$ cat config.mk
export PLATFORM = asap7
export DESIGN_NAME = tile_reader
export DESIGN_NICKNAME = d
export VERILOG_FILES = /design/src/rtl/tile_reader.sv
export SDC_FILE = /design/constraint.sdc
export NUM_CORES = 1
export LEC_CHECK = 0
export ABC_AREA = 1
export BUFFER_PORTS_ARGS = -buffer_cell BUFx2_ASAP7_75t_R
export CORE_MARGIN = 1
export CORE_UTILIZATION = 55
export CORNER = WC
export CTS_BUF_LIST = BUFx2_ASAP7_75t_R
export DETAILED_ROUTE_END_ITERATION = 6
export GPL_TIMING_DRIVEN = 0
export PLACE_DENSITY_LB_ADDON = 0.1
export SYNTH_ARGS = -nofsm -noshare
export SYNTH_HDL_FRONTEND = slang
export SYNTH_SLANG_ARGS = --single-unit
$ cat constraint.sdc
# times in ps, capacitances in fF
create_clock -name clk -period 775 [get_ports clk]
set_input_delay 193.75 -clock clk [delete_from_list [all_inputs] [get_ports clk]]
set_output_delay 193.75 -clock clk [all_outputs]
set_load 10 [all_outputs]
$ cat src/rtl/tile_reader.sv
`default_nettype none
// ============================================================================
// Module      : tile_reader
// Description : Pipelined Avalon-MM read master that loads a 32x16 tile of
//               32-bit pixels from memory into tile RAM. Optional clear mode
//               is built when TILE_READER_CLEAR_EN is defined.
// Revision    : 1.0 - initial release
// ============================================================================
module tile_reader #(
    parameter int MAX_PENDING = 8
) (
    input  logic        clk,
    input  logic        rst_n,
    input  logic        start,
    input  logic [31:0] addr_in,
    input  logic [15:0] stride_in,
`ifdef TILE_READER_CLEAR_EN
    input  logic        clear,
    input  logic [31:0] clear_value,
`endif
    output logic        busy,
    output logic        done,
    output logic [8:0]  ram_addr_out,
    output logic [31:0] ram_data_out,
    output logic        ram_wren,
    output logic [31:0] master_address,
    output logic        master_read,
    input  logic        master_wait_request,
    input  logic [31:0] master_read_data,
    input  logic        master_read_data_valid
);

    localparam int         TILE_WORDS  = 512;
    localparam logic [9:0] ISSUE_LIMIT = 10'(TILE_WORDS);
    localparam logic [5:0] PEND_LIMIT  = 6'(MAX_PENDING);

    typedef enum logic [1:0] {
        S_IDLE  = 2'd0,
        S_READ  = 2'd1
`ifdef TILE_READER_CLEAR_EN
        ,
        S_CLEAR = 2'd2
`endif
    } state_t;

    state_t      state, state_next;
    logic [31:0] addr_q, addr_next;
    logic [15:0] stride_q, stride_next;
    logic [9:0]  issue_cnt, issue_next;
    logic [8:0]  recv_cnt, recv_next;
    logic [5:0]  in_flight, in_flight_next;
    logic        read_q, read_next;
`ifdef TILE_READER_CLEAR_EN
    logic [31:0] fill_q, fill_next;
`endif

    logic accept;
    logic resp;
    logic last_word;

    assign accept    = read_q && !master_wait_request;
    assign resp      = (state == S_READ) && master_read_data_valid;
    assign last_word = (recv_cnt == 9'd511);

    assign busy           = (state != S_IDLE);
    assign master_read    = read_q;
    assign master_address = addr_q;
    assign done           = ram_wren && last_word;

    always_ff @(posedge clk) begin
        if (!rst_n) begin
            state     <= S_IDLE;
            addr_q    <= '0;
            stride_q  <= '0;
            issue_cnt <= '0;
            recv_cnt  <= '0;
            in_flight <= '0;
            read_q    <= 1'b0;
`ifdef TILE_READER_CLEAR_EN
            fill_q    <= '0;
`endif
        end else begin
            state     <= state_next;
            addr_q    <= addr_next;
            stride_q  <= stride_next;
            issue_cnt <= issue_next;
            recv_cnt  <= recv_next;
            in_flight <= in_flight_next;
            read_q    <= read_next;
`ifdef TILE_READER_CLEAR_EN
            fill_q    <= fill_next;
`endif
        end
    end

    always_comb begin
        state_next     = state;
        addr_next      = addr_q;
        stride_next    = stride_q;
        issue_next     = issue_cnt;
        recv_next      = recv_cnt;
        in_flight_next = in_flight;
        read_next      = read_q;
`ifdef TILE_READER_CLEAR_EN
        fill_next      = fill_q;
`endif
        ram_wren       = 1'b0;
        ram_addr_out   = '0;
        ram_data_out   = '0;

        case (state)
            S_IDLE: begin
                if (start) begin
                    addr_next      = addr_in;
                    stride_next    = stride_in;
                    issue_next     = '0;
                    recv_next      = '0;
                    in_flight_next = '0;
`ifdef TILE_READER_CLEAR_EN
                    if (clear) begin
                        state_next = S_CLEAR;
                        fill_next  = clear_value;
                    end else begin
                        state_next = S_READ;
                        read_next  = 1'b1;
                    end
`else
                    state_next = S_READ;
                    read_next  = 1'b1;
`endif
                end
            end

            S_READ: begin
                if (accept) begin
                    issue_next = issue_cnt + 10'd1;
                    // End of a 16-word row: jump to the next row start.
                    if (issue_cnt[3:0] == 4'hF)
                        addr_next = addr_q + {16'd0, stride_q} - 32'd60;
                    else
                        addr_next = addr_q + 32'd4;
                end
                in_flight_next = in_flight + {5'd0, accept} - {5'd0, resp};

                if (resp) begin
                    ram_wren     = 1'b1;
                    ram_addr_out = recv_cnt;
                    ram_data_out = master_read_data;
                    recv_next    = recv_cnt + 9'd1;
                end

                // A stalled request must hold; otherwise raise only with credit.
                if (read_q && master_wait_request)
                    read_next = 1'b1;
                else
                    read_next = (issue_next < ISSUE_LIMIT) && (in_flight_next < PEND_LIMIT);

                if (resp && last_word) begin
                    state_next = S_IDLE;
                    read_next  = 1'b0;
                end
            end

`ifdef TILE_READER_CLEAR_EN
            S_CLEAR: begin
                ram_wren     = 1'b1;
                ram_addr_out = recv_cnt;
                ram_data_out = fill_q;
                recv_next    = recv_cnt + 9'd1;
                if (last_word)
                    state_next = S_IDLE;
            end
`endif

            default: begin
                state_next = S_IDLE;
                read_next  = 1'b0;
            end
        endcase
    end

endmodule
`default_nettype wire
-- Yosys cells after proc, flatten, opt, wreduce, memory -nomap -nowiden
Cells that the tools add are included.
- muxes and demuxes: 26
- magnitude comparators: 2
- reductions and logical operators: 15
- add/subtract/negate cells: 7
- equal/unequal tests: 7
- operator list (cell ; number):
    $mux W32 ; 5
    $pmux W32 S2 ; 1
    $mux W9 ; 4
    $add A32 B16 Y32 ; 1
    $add A32 B3 Y32 const B ; 1
    $sub A32 B6 Y32 const B ; 1
    $mux W10 ; 3
    $pmux W10 S2 ; 1
    $pmux W9 S2 ; 1
    $pmux W6 S2 ; 1
    $add A10 B1 Y10 const B ; 1
    $lt A10 B10 Y1 const B ; 1
    $add A9 B1 Y9 const B ; 1
    $eq A9 B9 Y1 const B ; 1
    $add A6 B1 Y6 ; 1
    $logic_and A1 B1 Y1 ; 6
    $lt A6 B4 Y1 const B ; 1
    $mux W6 ; 1
    $ne A2 B2 Y1 const B ; 3
    $reduce_and A2 Y1 ; 3
    $reduce_and A3 Y1 ; 2
    $sub A6 B1 Y6 ; 1
    $mux W1 ; 5
    $eq A4 B4 Y1 const B ; 1
    other kinds (8) ; 10
- register bits after elaboration: 76

-- Logic depth before layout (Yosys ltp)
Gate-level depths: netlist of run 1.
- depth in word-level cells: 9
- mapped depth: 15
- gate-level depth less buffers: 14

-- Worst setup path after synthesis of run 1
OpenSTA, ideal clock, no wires.
- path kind: input to output
- start point: in master_read_data_valid
- end point: out done
- slack: 120.0 ps
- arrival time: 461.3 ps
- data required time: 581.2 ps
- stages: 4
- cell sequence: AND2x6 INVx1 NOR2x1 AND3x1
- word-level cells in the longest chain between the ends: 4
- RTL lines (item ; RTL line ; source):
    start: declaration ; 30 ; input logic master_read_data_valid
    $logic_and A1 B1 Y1 ; 62 ; assign resp = (state == S_READ) && master_read_data_valid;
    $mux W1 ; 145 ; if (resp) begin
    $mux W1 ; 111 ; case (state)
    $logic_and A1 B1 Y1 ; 68 ; assign done = ram_wren && last_word;
    end: declaration ; 22 ; output logic done,
No other way between the ends.

-- Final worst setup path of run 1
- start point: reg state[0]
- end point: out ram_addr_out[1]
- word-level cells in the longest chain between the ends: 4
- RTL lines (item ; RTL line ; source):
    start: declaration ; 46 ; state_t state, state_next;
    start signal: assignment ; 83 ; state <= state_next;
    $eq A2 B1 Y1 (*) ; 62, 111 ;
    $logic_and A1 B1 Y1 ; 62 ;
    $mux W9 ; 145 ;
    $mux W9 (*) ; 111 ;
    end: declaration ; 23 ; output logic [8:0] ram_addr_out,
Mark *: on every way between the ends. The rest lies on a longest branch, timed or not.

==> results of run 1 <==
## area by class of cell
type / instances / area [sq um]
multi-input cells: 822 / 88.3
fillers: 1355 / 81.4
flip-flops and latches: 75 / 21.9
repair buffers: 161 / 11.7
inverters: 173 / 7.99
plain buffers: 83 / 6.72
well taps: 110 / 3.21
clock inverters: 6 / 0.991
clock buffers: 10 / 0.729
## flip-flops by register name, indices dropped and copies added, names as in the netlist
signal and cells:
state 1, in_flight 6, master_address 32, recv_cnt 9
master_read 1, issue_cnt 10, stride_q 16
## worst max path at each step
stage | from | end | slack (ps) | depth (start not counted)
after floorplan | master_read_data_valid | done | 120 | 4
after global placement | master_read_data_valid | ram_data_out[24] | 102 | 6
after detailed placement | master_wait_request | master_address[11] | 94 | 8
after CTS | state[0] | ram_addr_out[1] | 43 | 6
after global routing | recv_cnt[0] | done | 27 | 7
final | state[0] | ram_addr_out[1] | 49 | 6
## synth_stat cells (2+ instances only)
| library cell | count |
|---|---|
| AOI21x1 | 92 |
| BUFx6f | 5 |
| AND5x1 | 2 |
| NOR3x1 | 2 |
| BUFx3 | 8 |
| INVx2 | 18 |
| NAND2x1 | 99 |
| OA211x2 | 28 |
| XOR2x2 | 42 |
| NAND3x1 | 16 |
| AND3x4 | 2 |
| BUFx2 | 69 |
| OR3x1 | 12 |
| OR2x2 | 9 |
| AO22x1 | 4 |
| AND3x2 | 2 |
| OA21x2 | 41 |
| AND2x2 | 53 |
| NOR2x2 | 13 |
| AO21x1 | 81 |
| XNOR2x2 | 15 |
| OAI21x1 | 94 |
| AO32x1 | 10 |
| OAI22x1 | 2 |
| DFFHQNx1 | 75 |
| NOR2x1 | 95 |
| XOR2x1 | 4 |
| MAJx2 | 2 |
| AND2x4 | 4 |
| AND3x1 | 72 |
| NAND2x2 | 13 |
| AND4x1 | 3 |
| INVx1 | 152 |
| FAx1 | 2 |
## where the power goes
part	switching, W	internal [W]	leakage (nW)	total [W]
registers	0.00000692	0.0000974	203	0.000105
clock network	0.0000383	0.0000143	18.9	0.0000526
logic	0.000142	0.0000890	1490	0.000233
total	0.000188	0.000201	1710	0.000390
## kinds of logic (layout without fill, tap and decap cells)
logic type                 Yosys count  after routing
AOI/OAI and AO/OA                  357            357
DFF                                 75             75
buffers and inverters              256            433
and+or+nand+nor                    399            399
adders and majority gates            4              4
xor gates and xnor gates            62             62
## worst max-delay path, cell delays in order, from the launching register on
cell and delay [ps]:
DFFHQNx1 105, BUFx12f 41, INVx6 15, BUFx2 59, BUFx2 83, AND3x1 56
BUFx2 61
## metrics by stage
step           hold WS (ps)  total power [W]
6_report               99.8         0.000390
4_1_cts                98.1         0.000391
5_1_grt                92.3         0.000404
3_3_place_gp           98.2         0.000339
2_1_floorplan          93.9         0.000308
3_5_place_dp           99.9         0.000340
## routing by layer
| metal | wire length (um) | part of all wire, % |
|---|---|---|
| M4 | 283 | 9.1 |
| M6 | 0 | 0 |
| M3 | 1530 | 49 |
| M5 | 136 | 4.4 |
| M7 | 0 | 0 |
| M2 | 1160 | 37 |
## placed cells by master, fill, tap and decap left out, types with 8 or more instances in the layout
| master | n |
|---|---|
| BUFx2 | 240 |
| INVx1 | 152 |
| NAND2x1 | 99 |
| NOR2x1 | 95 |
| OAI21x1 | 94 |
| AOI21x1 | 92 |
| AO21x1 | 81 |
| DFFHQNx1 | 75 |
| AND3x1 | 72 |
| AND2x2 | 53 |
| XOR2x2 | 42 |
| OA21x2 | 41 |
| OA211x2 | 28 |
| INVx2 | 18 |
| NAND3x1 | 16 |
| XNOR2x2 | 15 |
| NAND2x2 | 13 |
| NOR2x2 | 13 |
| OR3x1 | 12 |
| AO32x1 | 10 |
| OR2x2 | 9 |
| BUFx3 | 8 |
==> flow_summary.yaml, run 1 <==
timing:
  fin_skew_ps: 11.5
  fin_ws_ps: 49.0
  hold_viol_final: 0
  finalCritPeriodShare_pct: 93.7
  drv_slew: 0
  worst_slew_pin_slew_ps: 135
  tns_ps: 0
  worst_slew_margin_rel_pct: 57.9
  min_period_ps: 726
  fmax_mhz: 1380
  rsz0062_at_grt: "false"
  setup_viol: 0
worst_setup_path:
  criticalPathCategory: "flop to primary output"
  ff2ff_path_depth: 12
  cp.arrival_ps: 532
  r2r_slack_ps: 146
  r2r-start: "master_address[2]"
  worst_ep_required_time_ps: 581
  worst-path-max-fanout: 10
  endpoint_kind: "primary output"
  cp-start-kind: "flop"
  timing.rr.end: "master_address[19]"
finish:
  syn_to_final_growth_pct: 13.3
  drive_gt1_share_pct: 38.2
  nets: 1412
  fin_area_sq_um: 141
  antennaDiodeCount: 0
  post-route-util_pct: 63.5
  instances_no_fill: 1440
routing:
  finalWirelength_um: 3110
  drtAntennaViolNets: 0
  drc: 0
  drtPass1Iterations: 4
  vias: 10300
  viasPerCell: 7.16
  wire_per_inst_um: 2.16
  drt-initial-drc-count: 120
grt:
  grtUsagem4_pct: 2.67
  grt_pass1_vias: 9645
  grt_overflow: 0
  grt_max_degree: 15
  grt_pass1_wl_um: 4770
  m3_usage_pct: 27.2
  grt_use_total_pct: 13.1
  grt_busiest_layer: "M2"
  use_m2_pct: 29.7
logic_synthesis:
  synthCells: 1153
  synth_compound_area_share_pct: 31.3
  synth_ff_type: "DFFHQNx1"
  synth_warnings: 1
  yosysSeqAreaShare_pct: 17.5
  synth_xor_area_share_pct: 8.02
  yosys.cell_types.count: 46
  ys_seq_elements: 75
  synth_top_area_share_pct: 17.5
  synth_area_sq_um: 125
  synthSimpleGateAreaFrac_pct: 30.8
  yosys.area.top_type: "DFFHQNx1"
  synth_comb_area_leader: "compound AO/OA/AOI/OAI gates"
  synthesis.nets: 1240
  synth_area_leaders: "DFFHQNx1 18%, OAI21x1 8.8%, AOI21x1 8.6%"
  yosys.area_share.adder_pct: 0.537
  synthArstFlopShare_pct: 0
  syn_avg_cell_area_sq_um: 0.108
pwr:
  power_density_nw_per_um2: 2760
  p_leak_nw: 1710
  peakVddDrop_mv: 1.23
floorplanning:
  core_area_sq_um: 223
  die_w_um: 17.1
  rows: 55
  fp.dieH_um: 17.1
  die-area_sq_um: 291
  ios: 162
  start_util_pct: 56.0
min_path:
  min_from: "stride_q[4]"
  hold_path_end: "stride_q[4]"
  hold_class: "flop to flop"
  min_path_cells: 1
clock_network:
  cts_resized: 0
  insertion_delay_ps: 109
  cts.hold.buffers_added: 0
  cts_tree: "done"
  cts-buffers-inserted: 9
  clock_path_buffers: 2
  htree_num_levels: 3
  clkTransAtPathRegs_ps: 73
  clock_sinks: 75
  cts_setup_buffers: 0
  cts_root_buf: "BUFx2"
placed_design:
  gp_congestion: 0.630
  post-place-ws_ps: 93.6
  dpl.cell_count: 1424
  hpwl_um: 2600
  place_area_sq_um: 140
  portBuffers: 161
status:
  outcome: "completed"
job:
  cap_viol_max_count: 0
Power figures use the tool's default switching activity.
==> run 2, diff against run 1 <==
Settings changed: ABC_AREA 1 to unset, CORE_UTILIZATION 55 to 45.
==> run 2 against run 1 <==
Effect of this change: final cell count decreased by 4.2%; register-to-register slack got worse by 97 ps; synthesized area is 2.5% lower; critical path depth is the same; utilization fell by 11 points; maximum frequency decreased by 3.3%; non-clock buffer count up 38; clock skew rose by 0.17 ps; synthesized cell count decreased by 6.3%; flip-flop and latch count unchanged; global-route usage is 1.1 points lower; wire length up 12%; largest power group unchanged; highest routed layer is now M7.
==> flow_summary.yaml, run 2 <==
floorplanning:
  die-area_sq_um: 340
  core_area_sq_um: 266
  start_util_pct: 45.8
  rows: 60
  ios: 162
  die_w_um: 18.4
  fp.dieH_um: 18.4
clock_network:
  clkTransAtPathRegs_ps: 71
  clock_sinks: 75
  cts-buffers-inserted: 9
  cts.hold.buffers_added: 0
  insertion_delay_ps: 112
  cts_root_buf: "BUFx2"
  htree_num_levels: 3
  cts_tree: "done"
  clock_path_buffers: 2
worst_setup_path:
  worst_ep_required_time_ps: 581
  cp-start-kind: "flop"
  endpoint_kind: "primary output"
  worstSetupEndpoint: "done"
  cp.arrival_ps: 557
  cpMostUsedCell: "OR3x1"
  r2r-start: "master_address[2]"
  worst-path-max-fanout: 4
  crit_buf_inv: 2
  critical_path.top_delay_family: "simple AND/OR/NAND/NOR gates"
  critPathLaunch: "recv_cnt[2]"
  criticalPathCategory: "flop to primary output"
  path_depth: 6
  slowest_stage: "DFFHQNx1"
  r2r_slack_ps: 49
  timing.rr.end: "master_address[31]"
  ff2ff_path_depth: 11
  max_stage_delay_ps: 101
  cp_cell_sequence: "OR3x1, OR2x2, OR3x1, OR5x1, INVx1, BUFx2"
logic_synthesis:
  syn_avg_cell_area_sq_um: 0.113
  synthCells: 1080
  yosysSeqAreaShare_pct: 18.0
  yosys.area.top_type: "DFFHQNx1"
  yosys-top-cells-count: "110 x BUFx2, 94 x AO21x1, 86 x AND3x1"
  synthesis.nets: 1167
  synth_warnings: 1
  synth_ff_type: "DFFHQNx1"
  synth_top_area_share_pct: 18.0
  ys_seq_elements: 75
  yosysMostFrequentCell: "BUFx2"
  synthArstFlopShare_pct: 0
  synth_area_leaders: "DFFHQNx1 18%, XNOR2x2 7.4%, AO21x1 6.8%"
  synth_area_sq_um: 122
  yosys.cell_types.count: 43
timing:
  rsz0062_at_grt: "false"
  tns_ps: 0
  worst_slew_pin_slew_ps: 142
  min_period_ps: 751
  fmax_mhz: 1330
  fin_skew_ps: 11.7
  worst_slew_margin_rel_pct: 55.7
  setup_viol: 0
  fin_ws_ps: 24.5
  hold_viol_final: 0
  finalCritPeriodShare_pct: 96.8
  drv_slew: 0
finish:
  antennaDiodeCount: 0
  drive_gt1_share_pct: 48.8
  syn_to_final_growth_pct: 13.7
  fill_cells: 1588
  layout_common_cells: "282 x BUFx2, 94 x AO21x1, 86 x AND3x1"
  instances_no_fill: 1379
  post-route-util_pct: 52.0
  final_common_cell: "BUFx2"
  largest_reg_flops: 32
  nets: 1341
routing:
  wl_m3_um: 1680
  wirelength_m2_um: 1370
  drtPass1Iterations: 5
  finalWirelength_um: 3490
  drt-initial-drc-count: 250
  drc: 0
  wire_per_inst_um: 2.53
  dr_wl_m4_um: 318
  viasPerCell: 7.79
  vias: 10700
  drtAntennaViolNets: 0
pwr:
  power_density_nw_per_um2: 2670
  p_leak_nw: 1740
  peakVddDrop_mv: 1.31
  total_power_w: 0.000369
placed_design:
  post-place-ws_ps: 20.9
  gp_congestion: 0.602
  hpwl_um: 2720
  dpl.cell_count: 1360
  portBuffers: 160
min_path:
  hold_class: "flop to flop"
  min_path_cells: 2
job:
  cap_viol_max_count: 0
status:
  outcome: "completed"
grt:
  grt_use_total_pct: 12.0
  grt_pass1_wl_um: 5110
  grt_overflow: 0
  grt_pass1_vias: 9342
  grt_max_degree: 14
## run 2: cell count changes in the layout (fill, tap and decap cells not counted), moves of 23 or more
cell | before | now
AOI21x1 | 92 | 19
BUFx2 | 240 | 282
INVx1 | 152 | 71
NAND2x1 | 99 | 61
NOR2x1 | 95 | 63
OA211x2 | 28 | 51
OA21x2 | 41 | 69
OAI21x1 | 94 | 18
OR3x1 | 12 | 48
XNOR2x2 | 15 | 56
## run 2: worst min path at each step
| stage | start | end | slack, ps |
|---|---|---|---|
| floorplan | issue_cnt[5] | issue_cnt[5] | 101 |
| global placement | issue_cnt[5] | issue_cnt[5] | 107 |
| detailed placement | issue_cnt[5] | issue_cnt[5] | 108 |
| CTS | issue_cnt[4] | issue_cnt[5] | 105 |
| global route | issue_cnt[5] | issue_cnt[5] | 112 |
| finish | issue_cnt[4] | issue_cnt[5] | 109 |
## run 2: where the power goes
group	total, W	switching [W]	internal, W	leakage [nW]
Combinational	0.000215	0.000112	0.000101	1520
Clock	0.0000516	0.0000382	0.0000134	17.2
Sequential	0.000102	0.00000491	0.0000972	202
## run 2: routing by layer
layer,part of all wire [%],GRT usage [%]
M4,9.1,2.13
M3,48,24.0
M7,0.17,0.182
M6,0.057,0.0724
M5,3.4,2.93
M2,39,28.8
## run 2: area by class of cell
type | instances | area, sq um | area share [%]
clock inverter | 6 | 0.496 | 0.358
timing repair buffer | 164 | 12.0 | 8.64
sequential | 75 | 21.9 | 15.8
inverter | 72 | 3.16 | 2.29
clock buffer | 10 | 0.729 | 0.527
buffer | 118 | 8.98 | 6.49
tap | 120 | 3.50 | 2.53
multi-input combinational | 814 | 87.6 | 63.4
## run 2: through the flow
stage	hold WS (ps)	cell area, sq um
after global routing	112	138
after floorplan	101	122
after detailed placement	108	137
after CTS	105	138
final	109	138
after global placement	107	137
## run 2: timing repair
item	4_1_cts	5_1_grt
resized for setup	2	0
endpoints found under the setup margin	31	30
setup buffers	1	3
hold endpoints to repair	0	0
## run 2: kinds of logic after synthesis
| group | after synthesis | synth area share (%) |
|---|---|---|
| AOI/OAI and AO/OA | 309 | 28.8 |
| xor gates and xnor gates | 81 | 10.7 |
| adders and majority gates | 4 | 0.551 |
| buffers and inverters | 191 | 10.0 |
| DFF | 75 | 18.0 |
| and+or+nand+nor | 420 | 31.9 |
## run 2: worst min-delay path, stage by stage (launching register included)
cell,delay (ps)
DFFHQNx1,100
OR4x1,33
AOI21x1,13
==> run 3, diff against run 2 <==
Settings changed: PLACE_DENSITY set to 0.69, PLACE_DENSITY_LB_ADDON 0.1 to unset.
==> run 3 against run 2 <==
Effect of this change: critical path depth is the same; global-route usage shrank 0.10 points; clock power grew 3.9%; utilization grew 0.060 points; wire length shrank 1.7%; total power grew 0.49%; first-iteration DRC count is the same; sequential share of layout area is essentially flat; final cell count shrank 0.15%; flip-flop and latch count is the same; via count shrank 0.22%; clock skew grew 0.96 ps; critical path type unchanged; largest power group unchanged; highest routed layer is now M5.
==> flow_summary.yaml, run 3 (same netlist as run 2, synthesis figures left out) <==
clock_network:
  cts-buffers-inserted: 9
  clock_sinks: 75
  cts.hold.buffers_added: 0
  clkTransAtPathRegs_ps: 75
  clock_path_buffers: 2
  cts_root_buf: "BUFx2"
  cts_tree: "done"
  htree_num_levels: 3
  insertion_delay_ps: 114
worst_setup_path:
  r2r-start: "master_address[4]"
  path_depth: 6
  timing.rr.end: "master_address[31]"
  cpMostUsedCell: "OR3x1"
  ff2ff_path_depth: 11
  crit_buf_inv: 2
  worstSetupEndpoint: "done"
  slowest_stage: "DFFHQNx1"
  max_stage_delay_ps: 111
  critical_path.top_delay_family: "simple AND/OR/NAND/NOR gates"
  cp_cell_sequence: "OR3x1, OR2x2, OR3x1, OR5x1, INVx1, BUFx3"
  r2r_slack_ps: 58
  cp.arrival_ps: 563
  worst_ep_required_time_ps: 581
  cp-start-kind: "flop"
  criticalPathCategory: "flop to primary output"
  critPathLaunch: "recv_cnt[2]"
  endpoint_kind: "primary output"
  worst-path-max-fanout: 4
min_path:
  hold_class: "flop to flop"
timing:
  drv_slew: 0
  tns_ps: 0
  min_period_ps: 757
  fmax_mhz: 1320
  worst_slew_margin_rel_pct: 54.2
  fin_skew_ps: 12.7
  rsz0062_at_grt: "false"
  finalCritPeriodShare_pct: 97.7
  setup_viol: 0
  hold_slack_ps: 109
  worst_slew_pin_slew_ps: 147
  hold_viol_final: 0
pwr:
  power_density_nw_per_um2: 2680
  p_int_w: 0.000212
  p_leak_nw: 1740
  p_switching_w: 0.000157
  p_comb_share_pct: 57.9
  pwr-share-clk_pct: 14.5
  peakVddDrop_mv: 1.51
  pwr-share-seq_pct: 27.6
  switching_share_pct: 42.3
finish:
  largest_reg_flops: 32
  fill_cells: 1539
  instances_no_fill: 1377
  drive_gt1_share_pct: 48.8
  nets: 1339
  layout_common_cells: "277 x BUFx2, 94 x AO21x1, 86 x AND3x1"
  antennaDiodeCount: 0
  syn_to_final_growth_pct: 13.8
  final_common_cell: "BUFx2"
routing:
  drc: 0
  viasPerCell: 7.78
  vias: 10700
  wire_per_inst_um: 2.49
  drt-initial-drc-count: 250
  finalWirelength_um: 3430
  drtAntennaViolNets: 0
  drtPass1Iterations: 4
floorplanning:
  start_util_pct: 45.8
  die-area_sq_um: 340
  die_w_um: 18.4
  fp.dieH_um: 18.4
  rows: 60
  ios: 162
  core_area_sq_um: 266
status:
  outcome: "completed"
grt:
  grt_busiest_layer: "M2"
  grt_max_degree: 15
  m3_usage_pct: 23.8
  grt_pass1_wl_um: 5130
  grt_pass1_vias: 9538
  grt_use_total_pct: 11.9
  use_m2_pct: 28.4
  grt_overflow: 0
  grtUsagem4_pct: 2.54
placed_design:
  hpwl_um: 2680
  gp_congestion: 0.602
  dpl.cell_count: 1360
  portBuffers: 160
job:
  cap_viol_max_count: 0
[run 3: power groups by stage]
| stage | registers (W) | logic (W) | clock network (W) |
|---|---|---|---|
| 6_report | 0.000102 | 0.000215 | 0.0000536 |
| 4_1_cts | 0.000102 | 0.000214 | 0.0000536 |
| 3_3_place_gp | 0.000106 | 0.000212 | 0 |
| 3_5_place_dp | 0.000106 | 0.000213 | 0 |
| 2_1_floorplan | 0.000105 | 0.000182 | 0 |
| 5_1_grt | 0.000103 | 0.000222 | 0.0000564 |
[run 3: cell type report]
class	instances	area, sq um	share of cell area [%]
multi-input cells	814	87.6	63.3
flip-flops and latches	75	21.9	15.8
repair buffers	162	11.8	8.54
plain buffers	118	9.00	6.50
well taps	120	3.50	2.53
inverters	72	3.16	2.28
clock inverters	7	0.846	0.611
clock buffers	9	0.656	0.474
[run 3: worst min-delay path by stage]
stage,start,endpoint,slack [ps],cells after the start
2_1_floorplan,issue_cnt[5],issue_cnt[5],101,2
3_3_place_gp,issue_cnt[5],issue_cnt[5],106,2
3_5_place_dp,issue_cnt[5],issue_cnt[5],107,2
4_1_cts,issue_cnt[5],issue_cnt[5],107,2
5_1_grt,issue_cnt[5],issue_cnt[5],111,2
6_report,issue_cnt[5],issue_cnt[5],109,2
[run 3: worst reg2reg max path, stage by stage, from the launching register on]
cell and delay, ps:
DFFHQNx1 92, BUFx3 42, OR5x1 79, BUFx6f 37, OR4x2 92, OR5x1 99, OR2x2 50, OR3x1 49
INVx1 15, AO221x2 53, AND5x1 64, OR4x2 26
[run 3: what timing repair did]
| item | in CTS | in global routing |
|---|---|---|
| hold endpoints to repair | 0 | 0 |
| resized for setup | 2 | 2 |
| pin swaps | 0 | 0 |
| endpoints found under the setup margin | 31 | 30 |
| setup buffers | 1 | 1 |
[run 3: metal layers]
layer / wire length [um] / vias to the layer above
M5: 114 / 0
M6: 0 / 0
M3: 1640 / 767
M2: 1290 / 5692
M1: - / 4127
M7: 0 / -
M4: 384 / 133
[run 3: through the flow]
| step | total power [W] | worst slack (ps) | area, sq um | util (%) |
|---|---|---|---|---|
| 2_1_floorplan | 0.000287 | 26.2 | 122 | - |
| 4_1_cts | 0.000370 | 6.80 | 138 | 52.1 |
| 6_report | 0.000371 | 17.8 | 138 | 52.1 |
| 3_3_place_gp | 0.000318 | 23.5 | 137 | 51.5 |
| 3_5_place_dp | 0.000319 | 23.5 | 137 | 51.5 |
| 5_1_grt | 0.000382 | 1.14 | 138 | 52.1 |
